$ cat config.mk
export PLATFORM = ihp-sg13g2
export DESIGN_NAME = systolic_feeder
export DESIGN_NICKNAME = d
export VERILOG_FILES = /design/src/rtl/tpu_pkg.sv /design/src/rtl/operand_buffer.sv /design/src/rtl/systolic_feeder.sv
export SDC_FILE = /design/constraint.sdc
export NUM_CORES = 1
export LEC_CHECK = 0
export BUFFER_PORTS_ARGS = -buffer_cell sg13g2_buf_2
export CORE_MARGIN = 20
export CORE_UTILIZATION = 40
export CTS_BUF_LIST = sg13g2_buf_2
export DETAILED_ROUTE_END_ITERATION = 12
export PLACE_DENSITY = 0.58
export SYNTH_ARGS = -nofsm -noshare
export SYNTH_HDL_FRONTEND = slang
export SYNTH_SLANG_ARGS = --single-unit
$ cat constraint.sdc
create_clock -name clk -period 1.9 [get_ports clk]
set_clock_uncertainty 0.05 [all_clocks]
set_input_delay 0.095 -clock clk [delete_from_list [all_inputs] [get_ports clk]]
set_output_delay 0.095 -clock clk [all_outputs]
set_load 0.05 [all_outputs]
$ cat src/rtl/tpu_pkg.sv
// Shared definitions for the TPU operand path: datapath widths and the
// feeder controller state encoding.
package tpu_pkg;

   localparam int DATA_W = 16;
   localparam int ACC_W  = 32;

   typedef enum logic [2:0] {
      ST_IDLE  = 3'd0,
      ST_CLEAR = 3'd1,
      ST_FEED  = 3'd2,
      ST_DRAIN = 3'd3,
      ST_DONE  = 3'd4
   } feeder_state_t;

endpackage

$ cat src/rtl/operand_buffer.sv
// N x N operand store: one synchronous write port and N independent
// combinational read ports, one per array lane.
module operand_buffer
   import tpu_pkg::*;
#(
   parameter int N  = 2,
   parameter int IW = 1
) (
   input  logic                        clk,
   input  logic                        reset,
   input  logic                        we,
   input  logic [IW-1:0]               row,
   input  logic [IW-1:0]               col,
   input  logic [DATA_W-1:0]           data,
   input  logic [N-1:0][IW-1:0]        rd_row,
   input  logic [N-1:0][IW-1:0]        rd_col,
   output logic [N-1:0][DATA_W-1:0]    rd_data
);

   logic [DATA_W-1:0] mem [N][N];

   always_ff @(posedge clk) begin
      if (reset) begin
         for (int r = 0; r < N; r++)
            for (int c = 0; c < N; c++)
               mem[r][c] <= '0;
      end else if (we) begin
         mem[row][col] <= data;
      end
   end

   always_comb begin
      rd_data = '0;
      for (int p = 0; p < N; p++)
         rd_data[p] = mem[rd_row[p]][rd_col[p]];
   end

endmodule

$ cat src/rtl/systolic_feeder.sv
// Loads A and B operand matrices, then streams them into a systolic array
// with the diagonal skew the array needs, followed by a drain period and done.
module systolic_feeder
   import tpu_pkg::*;
#(
   parameter int N         = 2,
   parameter int DRAIN_CYC = 2 * N
) (
   input  logic                          clk,
   input  logic                          reset,
   input  logic                          wr_en,
   input  logic                          wr_sel,
   input  logic [(N>1?$clog2(N):1)-1:0]  wr_row,
   input  logic [(N>1?$clog2(N):1)-1:0]  wr_col,
   input  logic [DATA_W-1:0]             wr_data,
   input  logic                          start,
   output logic                          busy,
   output logic                          array_rst,
   output logic [N-1:0][DATA_W-1:0]      a_out,
   output logic [N-1:0][DATA_W-1:0]      b_out,
   output logic                          done,
   output feeder_state_t                 fsm_state
);

   localparam int IW   = (N > 1) ? $clog2(N) : 1;
   localparam int CMAX = (2 * N - 1 > DRAIN_CYC) ? 2 * N - 1 : DRAIN_CYC;
   localparam int CW   = (CMAX > 1) ? $clog2(CMAX + 1) : 1;
   localparam logic [CW-1:0] FEED_LAST  = CW'(2 * N - 2);
   localparam logic [CW-1:0] DRAIN_LAST = CW'(DRAIN_CYC - 1);

   feeder_state_t state;
   logic [CW-1:0] cnt;

   logic                     we_a, we_b;
   logic [N-1:0]             lane_ok;
   logic [N-1:0][IW-1:0]     a_row, a_col, b_row, b_col;
   logic [N-1:0][DATA_W-1:0] a_rd, b_rd;

   // cnt is the FEED step t, then reused to time the DRAIN period.
   always_ff @(posedge clk) begin
      if (reset) begin
         state <= ST_IDLE;
         cnt   <= '0;
      end else begin
         case (state)
            ST_IDLE: begin
               cnt <= '0;
               if (start) state <= ST_CLEAR;
            end
            ST_CLEAR: begin
               cnt   <= '0;
               state <= ST_FEED;
            end
            ST_FEED: begin
               if (cnt == FEED_LAST) begin
                  cnt   <= '0;
                  state <= ST_DRAIN;
               end else begin
                  cnt <= cnt + CW'(1);
               end
            end
            ST_DRAIN: begin
               if (cnt == DRAIN_LAST) begin
                  cnt   <= '0;
                  state <= ST_DONE;
               end else begin
                  cnt <= cnt + CW'(1);
               end
            end
            ST_DONE: begin
               cnt   <= '0;
               state <= ST_IDLE;
            end
            default: begin
               cnt   <= '0;
               state <= ST_IDLE;
            end
         endcase
      end
   end

   assign we_a = wr_en && !wr_sel && (state == ST_IDLE);
   assign we_b = wr_en &&  wr_sel && (state == ST_IDLE);

   // Lane i carries element k = t - i: A[i][k] on rows, B[k][i] on columns.
   always_comb begin
      lane_ok = '0;
      a_row   = '0;
      a_col   = '0;
      b_row   = '0;
      b_col   = '0;
      for (int i = 0; i < N; i++) begin
         a_row[i] = IW'(i);
         b_col[i] = IW'(i);
         if (state == ST_FEED && int'(cnt) >= i && int'(cnt) - i < N) begin
            lane_ok[i] = 1'b1;
            a_col[i]   = IW'(int'(cnt) - i);
            b_row[i]   = IW'(int'(cnt) - i);
         end
      end
   end

   always_comb begin
      a_out = '0;
      b_out = '0;
      for (int i = 0; i < N; i++) begin
         if (lane_ok[i]) begin
            a_out[i] = a_rd[i];
            b_out[i] = b_rd[i];
         end
      end
   end

   operand_buffer #(.N(N), .IW(IW)) u_buf_a (
      .clk     (clk),
      .reset   (reset),
      .we      (we_a),
      .row     (wr_row),
      .col     (wr_col),
      .data    (wr_data),
      .rd_row  (a_row),
      .rd_col  (a_col),
      .rd_data (a_rd)
   );

   operand_buffer #(.N(N), .IW(IW)) u_buf_b (
      .clk     (clk),
      .reset   (reset),
      .we      (we_b),
      .row     (wr_row),
      .col     (wr_col),
      .data    (wr_data),
      .rd_row  (b_row),
      .rd_col  (b_col),
      .rd_data (b_rd)
   );

   assign busy      = (state != ST_IDLE);
   assign array_rst = (state == ST_CLEAR);
   assign done      = (state == ST_DONE);
   assign fsm_state = state;

endmodule

Word level (Yosys, flattened, before mapping)
Memories as Yosys holds them, arrays and structs flattened.
Cells that the tools add are included.

word-level totals
  flip-flop bits (word level) = 6
  memory bits (writable) = 128
  bits of input ports = 23
  output and inout port bits = 70
  word-level logic and storage cells = 76
  memories = 2

cells by class
  add/sub/neg operators = 2
  $lt $le $gt $ge = 7
  equality and inequality tests = 9
  mux-type cells = 37
  bitwise operators = 3
  reduce and logical (&&, ||, !) cells = 14

memory list
  name         words  bits a word  rd ports  clocked after Yosys merged registers in  write ports  RTL line              RTL
  u_buf_a.mem  2      32           2         0                                        2            operand_buffer.sv:20  logic [DATA_W-1:0] mem [N][N];
  u_buf_b.mem  2      32           2         0                                        2            operand_buffer.sv:20

operator list
  cell                 number
  $mux 32              6
  $mux 16              11
  $reduce_or 32->1     2
  $lt 32x3->1 const B  1
  $demux 16 s1         1
  $mux 3               5
  $eq 3x2->1 const B   4
  $mux 1               12
  $pmux 3 s4           1
  $logic_and 1x1->1    8
  $ge 2x2->1 const B   3
  $ne 2x2->1 const B   3
  $not 1->2            3
  $pmux 3 s2           1
  $sub 3x1->4 const B  1
  $add 3x1->3 const B  1
  $eq 3x1->1 const B   1
  $eq 3x3->1 const B   1
  $ge 3x1->1 const B   1
  $logic_not 3->1      1
  $lt 3x2->1 const B   1
  $reduce_and 3->1     1
  $reduce_bool 3->1    1
  $lt 2x1->1 const B   1
  $logic_not 1->1      1

Depth between registers and ports, before layout
Gate-level depths: netlist of run 1.

  depth in word-level cells = 9
  mapped depth = 7
  gate-level depth less buffers = 3

Cells and area by module
Synthesis of run 1 repeated with hierarchy kept, for this count alone.

second synthesis, totals
  cell total of the unflattened synthesis = 706
  area, all modules = 14560.5 µm²

by module, submodules not included
  module                     instances  cells an instance  area each (µm²)  seq. area each (µm²)
  operand_buffer at u_buf_a  1          295                6624.4           3135.3
  operand_buffer at u_buf_b  1          294                6495.6           3135.3
  systolic_feeder            1          117                1440.6           293.9

Worst setup path before layout of run 1
No wires, ideal clock.

  kind = flip-flop to output port
  from = register state[1], in the netlist fsm_state[1]
  to = output a_out[16] (netlist bit)
  data arrival time = 1318 ps
  required time = 1755 ps
  slack = 437 ps
  cell stages (with the launch flop) = 8
  buffers on the path = 4
  cell sequence = dfrbpq_1 > buf_8 > nor2b_1 > buf_2 > nand3_1 > buf_2 > buf_4 > o21ai_1

RTL lines
  element                   RTL line               RTL
  start: declaration        systolic_feeder.sv:31  feeder_state_t state;
  start signal: assignment  systolic_feeder.sv:42  state <= ST_IDLE;
  start signal: assignment  systolic_feeder.sv:48  if (start) state <= ST_CLEAR;
  start signal: assignment  systolic_feeder.sv:52  state <= ST_FEED;
  end: declaration          systolic_feeder.sv:19  output logic [N-1:0][DATA_W-1:0] a_out,

==> results_dict.tcl, run 1 <==
set metrics [dict create \
    ioPinCount 93 \
    fin_crit_sh_pct 89.5 \
    cp-end-kind "output port" \
    dp_hpwl_mm 20.6 \
    criticalPathCategory "reg -> out" \
    final_cell_mix "buf_2, nor2b_1, tiehi" \
    overflow 0 \
    hp-class "in -> reg" \
    yosysTopAreaCell "dfrbpq_1" \
    port_buffers 92 \
    n_tap_cell 0 \
    yosysSeqAreaShare_pct 49.7 \
    fillerInstances 1942 \
    drc 0 \
    nets 1059 \
    startpoint_type "register" \
    metal2Wirelength_mm 14.9 \
    tightest_slew_ps 538 \
    status "complete, but fails checks" \
    finalMaxSlewViolations 0 \
    ys_types 25 \
    clkTransAtPathRegs_ps 60 \
    final_common_cell "buf_2" \
    drtIter0Drc 194 \
    grt_max_degree 17 \
    seqPwrFrac_pct 70.1 \
    route.metal4.wl_um 486 \
    grt_pass1_wl_mm 41.3 \
    switchingPower_uw 1000 \
    first_pass_iters 5 \
    cts.path.max_buffers 3 \
    internal_power_uw 4540 \
    wl_metal3_mm 12.2 \
    cts_buffers 49 \
    fmax_mhz 588 \
    crit_required_ps 1750 \
    cts_max_level 5 \
    max_cap_violations 0 \
    peakVddDrop_mv 5.50 \
    crit_arrival_ps 1560 \
    netlist_area_sq_um 13200 \
    drv_fanout 1 \
    syn_area_per_cell_sq_um 18.1 \
    drive_above_1_share_pct 16.6 \
    postRouteWirelength_mm 27.6 \
    netlist_top_cells_area "dfrbpq_1, mux2_1, nor2b_1" \
    violations "fanout limit" \
    setup_tns_ps 0 \
    clkPwrFrac_pct 22.3 \
    grt_util_all_layers_pct 7.54 \
    rsz0062_at_grt "no" \
    start_util_pct 41.0 \
    vias_per_cell 5.24 \
    fin_util_pct 48.0 \
    via_count 5446 \
    total_power_uw 5540 \
    power_frac_comb_pct 7.6 \
    grt_pass1_vias 5840 \
    final_hold_viol_count 0 \
    synth_top_area_share_pct 49.7 \
    area_growth_pct 17.2 \
    ctsRootBufferMaster "buf_2" \
    slew_headroom_pct 78.5 \
    p_leak_uw 1.11 \
    cts.sink_count 134 \
    p_sw_share_pct 18.1 \
    die_h_um 222 \
    cts_tree "built" \
    setup_viol 0 \
    diodes 0 \
    ys_warn_count 1 \
    syn-instance-count 728 \
    coreArea_sq_um 32200 \
    ant_nets 0 \
    fp.dieW_um 222 \
    power_density_nw_per_um2 358 \
    rows 47 \
    crit_fanout 6 \
    die-area_sq_um 49200 \
    place.gp.congestion 0.508 \
    drt-wirelength-per-cell_um 26.5 \
    period_needed_ps 1700 \
    antenna_found_initial 0 \
    clkLatencyLatePin_ps 430 \
    ys_ff_latch 134 \
]
==> per-layer routing <==
metal	share of wire (%)	GRT usage, %	vias up
Metal5	0.091	0	-
Metal4	1.8	0.172	4
Metal3	44	12.4	69
Metal2	54	18.3	2397
Metal1	-	-	2976
==> power by group through the flow <==
stage          registers, uW  clock network (uW)  logic [uW]
2_1_floorplan           3940                   0         298
3_3_place_gp            3940                   0         397
3_5_place_dp            3950                   0         397
4_1_cts                 3880                1250         402
5_1_grt                 3880                1380         464
6_report                3890                1240         419
==> synth_stat cells <==
master / count
dfrbpq_1: 134
nand2_1: 3
or2_1: 1
nor2_2: 1
nor2b_1: 152
inv_1: 34
and3_1: 1
buf_4: 15
nor2_1: 69
nor3_1: 2
mux2_1: 128
nand3b_1: 2
nor2b_2: 1
and2_1: 2
buf_16: 4
nor3_2: 1
nand2b_1: 3
buf_1: 37
buf_8: 7
nand4_1: 36
a21oi_1: 37
o21ai_1: 34
nand3_1: 5
buf_2: 18
tiehi: 1
==> sequential cells by signal (all words and copies together) (netlist names) <==
register / cells
cnt: 3
u_buf_b.mem: 64
u_buf_a.mem: 64
fsm_state: 3
==> cell type report <==
cell class / instances / area, sq um / share of cell area (%)
clock buffer: 49 / 445 / 2.87
multi-input combinational: 478 / 5470 / 35.3
sequential: 134 / 6570 / 42.4
clock inverter: 6 / 32.7 / 0.211
tie: 134 / 973 / 6.28
timing repair buffer: 205 / 1810 / 11.7
inverter: 34 / 185 / 1.20
==> logic make-up (layout without fill, tap and decap cells) <==
group	after synthesis	in the layout	share of synthesized area, %
compound gates	71	71	4.88
buf+inv	115	294	8.94
flops	134	134	49.7
mux	128	128	17.6
other cells	1	134	0.0549
simple gates	279	279	18.8
==> metrics by stage <==
stage | setup slack (ps) | area, sq um | cells | hold slack [ps]
after detailed placement | 378 | 14800 | 973 | 254
after CTS | 47.5 | 15300 | 1030 | 11.8
after global placement | 368 | 14800 | 973 | 258
final | 199 | 15500 | 1040 | 71.9
after global routing | 10.0 | 15500 | 1040 | 19.5
after floorplan | 437 | 14200 | 861 | 178
==> critical path: stages (launching register included) <==
cell	delay, ps
dfrbpq_1	220
nor2b_2	190
buf_2	150
buf_1	150
nand4_1	180
o21ai_1	70
buf_2	170
==> path summary, 6_finish.rpt <==
path                                  start                          endpoint  slack [ps]  depth (start not counted)
hold / removal                   wr_data[2]  u_buf_a.mem[0][18]$_SDFFCE_PN0P_          70                          3
hold reg to reg   fsm_state[1]$_SDFFE_PP0P_         fsm_state[1]$_SDFFE_PP0P_         280                          1
setup reg to reg  fsm_state[1]$_SDFFE_PP0P_  u_buf_b.mem[0][21]$_SDFFCE_PN0P_         380                          5
setup / recovery  fsm_state[1]$_SDFFE_PP0P_                         b_out[29]         200                          6
==> timing repair <==
action | 4_1_cts | 5_1_grt
pin swaps | 0 | 2
hold endpoints to repair | 3 | 10
resized for setup | 3 | 15
hold buffers | 2 | 6
setup buffers | 0 | 4
setup endpoints to repair | 38 | 57
Power figures use the tool's default switching activity.
==> run 2, diff against run 1 <==
--- a/config.mk
+++ b/config.mk
@@ -6,11 +6,12 @@
 export NUM_CORES = 1
 export LEC_CHECK = 0
 export BUFFER_PORTS_ARGS = -buffer_cell sg13g2_buf_2
+export CORE_ASPECT_RATIO = 1.1
 export CORE_MARGIN = 20
-export CORE_UTILIZATION = 40
+export CORE_UTILIZATION = 27
 export CTS_BUF_LIST = sg13g2_buf_2
 export DETAILED_ROUTE_END_ITERATION = 12
-export PLACE_DENSITY = 0.58
+export PLACE_DENSITY = 0.42
 export SYNTH_ARGS = -nofsm -noshare
 export SYNTH_HDL_FRONTEND = slang
 export SYNTH_SLANG_ARGS = --single-unit
==> run 2 against run 1 <==
  * Combinational power hardly changed
  * Core utilization is 16 points lower
  * Sequential share of layout area up 0.083 points
  * Highest routed layer unchanged
  * Hold slack lost 21 ps
  * Via count down 0.62%
  * Sequential power about the same
  * Register-to-register slack worse by 20 ps
  * Non-clock buffer count decreased by 5
  * Final cell count fell by 0.48%
  * Total power grew 0.32%
  * Global-route usage decreased by 1.4 points
  * Largest cell class unchanged
  * The flow still finishes with violations (fanout limit)
  * Routed wire length up 13%
==> results_dict.tcl, run 2 (same netlist as run 1, synthesis figures left out) <==
set metrics [dict create \
    cp-end-kind "output port" \
    crit_buf_inv 3 \
    slew_headroom_pct 81.8 \
    cts_buffers 49 \
    crit_arrival_ps 1570 \
    vias_per_cell 5.23 \
    clkTransAtPathRegs_ps 60 \
    dp_cells 974 \
    via_count 5412 \
    period_needed_ps 1710 \
    total_power_uw 5560 \
    drive_above_1_share_pct 17.4 \
    first_pass_iters 4 \
    setup_viol 0 \
    cpPeakStageDelay_ps 220 \
    port_buffers 92 \
    crit_fanout 8 \
    grt.busiest_layer "Metal2" \
    fin_crit_sh_pct 90.2 \
    peakVddDrop_mv 2.16 \
    use_metal4_pct 0 \
    drv_fanout 1 \
    overflow 0 \
    fin_cells 1035 \
    final_hold_viol_count 0 \
    drt-wirelength-per-cell_um 30.0 \
    crit_slowest_cell "dfrbpq_1" \
    tightest_slew_ps 456 \
    postRouteWirelength_mm 31.1 \
    grt_max_degree 17 \
    power_density_nw_per_um2 360 \
    nets 1054 \
    cts_max_level 5 \
    rows 60 \
    start_util_pct 27.6 \
    grt.metal2_usage_pct 15.0 \
    finalMaxSlewViolations 0 \
    final_cell_mix "buf_2, nor2b_1, tiehi" \
    place.gp.congestion 0.503 \
    status "complete, but fails checks" \
    drtIter0Drc 156 \
    cts.sink_count 134 \
    grt_pass1_vias 6089 \
    grt_util_all_layers_pct 6.17 \
    grt_pass1_wl_mm 45.7 \
    top_regs "u_buf_a.mem x64, u_buf_b.mem x64" \
    n_tap_cell 0 \
    fillerInstances 3276 \
    drc 0 \
    criticalPathCategory "reg -> out" \
    ioPinCount 93 \
    area_growth_pct 17.0 \
    crit_required_ps 1750 \
    cts.path.max_buffers 3 \
    diodes 0 \
    max_cap_violations 0 \
    final_common_cell "buf_2" \
    hp-class "in -> reg" \
    die_h_um 272 \
    clkLatencyLatePin_ps 440 \
    die-area_sq_um 68200 \
    cts_tree "built" \
    ctsRootBufferMaster "buf_2" \
    fmax_mhz 584 \
    dp_hpwl_mm 23.0 \
    crit_chain "nor2_2, nand3_1, buf_2, buf_1, o21ai_1, buf_4" \
    coreArea_sq_um 47800 \
    p_leak_uw 2.05 \
    violations "fanout limit" \
    crit_family "buffers and inverters" \
    antenna_found_initial 1 \
    fp.dieW_um 251 \
    ant_nets 0 \
    globalRoutemetal3Util_pct 10.2 \
    startpoint_type "register" \
]
[run 2: final timing paths]
kind / start / end / slack [ps] / depth (start not counted)
worst max-delay path: cnt[2]$_SDFF_PP0_ / a_out[24] / 190 / 6
worst min register to register: cnt[2]$_SDFF_PP0_ / cnt[2]$_SDFF_PP0_ / 310 / 2
worst min-delay path: wr_row / u_buf_a.mem[1][23]$_SDFFCE_PN0P_ / 50 / 4
worst max register to register: fsm_state[1]$_SDFFE_PP0P_ / u_buf_b.mem[0][26]$_SDFFCE_PN0P_ / 360 / 5
[run 2: stage by stage]
stage	worst slack, ps	instance area, sq um	TNS (ps)	utilization [%]	hold WS (ps)
floorplan	437	14200	0	-	178
global placement	314	14800	0	31.0	278
detailed placement	320	14800	0	31.0	263
CTS	0.0411	15300	0	32.1	10.7
global route	-6.27	15500	-11.3	32.4	3.75
finish	186	15500	0	32.4	51.4
[run 2: report_power, final]
part	switching [uW]	internal (uW)	total (uW)
registers	18.4	3860	3880
clock network	738	517	1260
logic	268	154	422
[run 2: area by class of cell]
class	count	area, sq um	share of cell area, %
Timing Repair Buffer	200	1780	11.5
Clock buffer	49	445	2.88
Clock inverter	6	32.7	0.211
Multi-Input combinational cell	478	5470	35.4
Tie cell	134	973	6.29
Inverter	34	185	1.20
Sequential cell	134	6570	42.5
[run 2: routing by layer]
layer | routed length (um) | share of wire, %
Metal5 | 14 | 0.045
Metal4 | 49 | 0.16
Metal3 | 14200 | 46
Metal2 | 16800 | 54
[run 2: what timing repair did]
| item | in CTS | in global routing |
|---|---|---|
| endpoints found under the hold margin | 2 | 9 |
| setup buffers | 0 | 2 |
| gates resized for setup | 9 | 23 |
| pin swaps | 2 | 4 |
| setup endpoints to repair | 27 | 55 |
| hold buffers | 2 | 2 |
[run 2: worst reg2reg max path, stage by stage (launching register included)]
cell and delay, ps:
dfrbpq_1 180, buf_1 150, nor2_2 180, nand4_1 440, buf_1 250, mux2_1 160
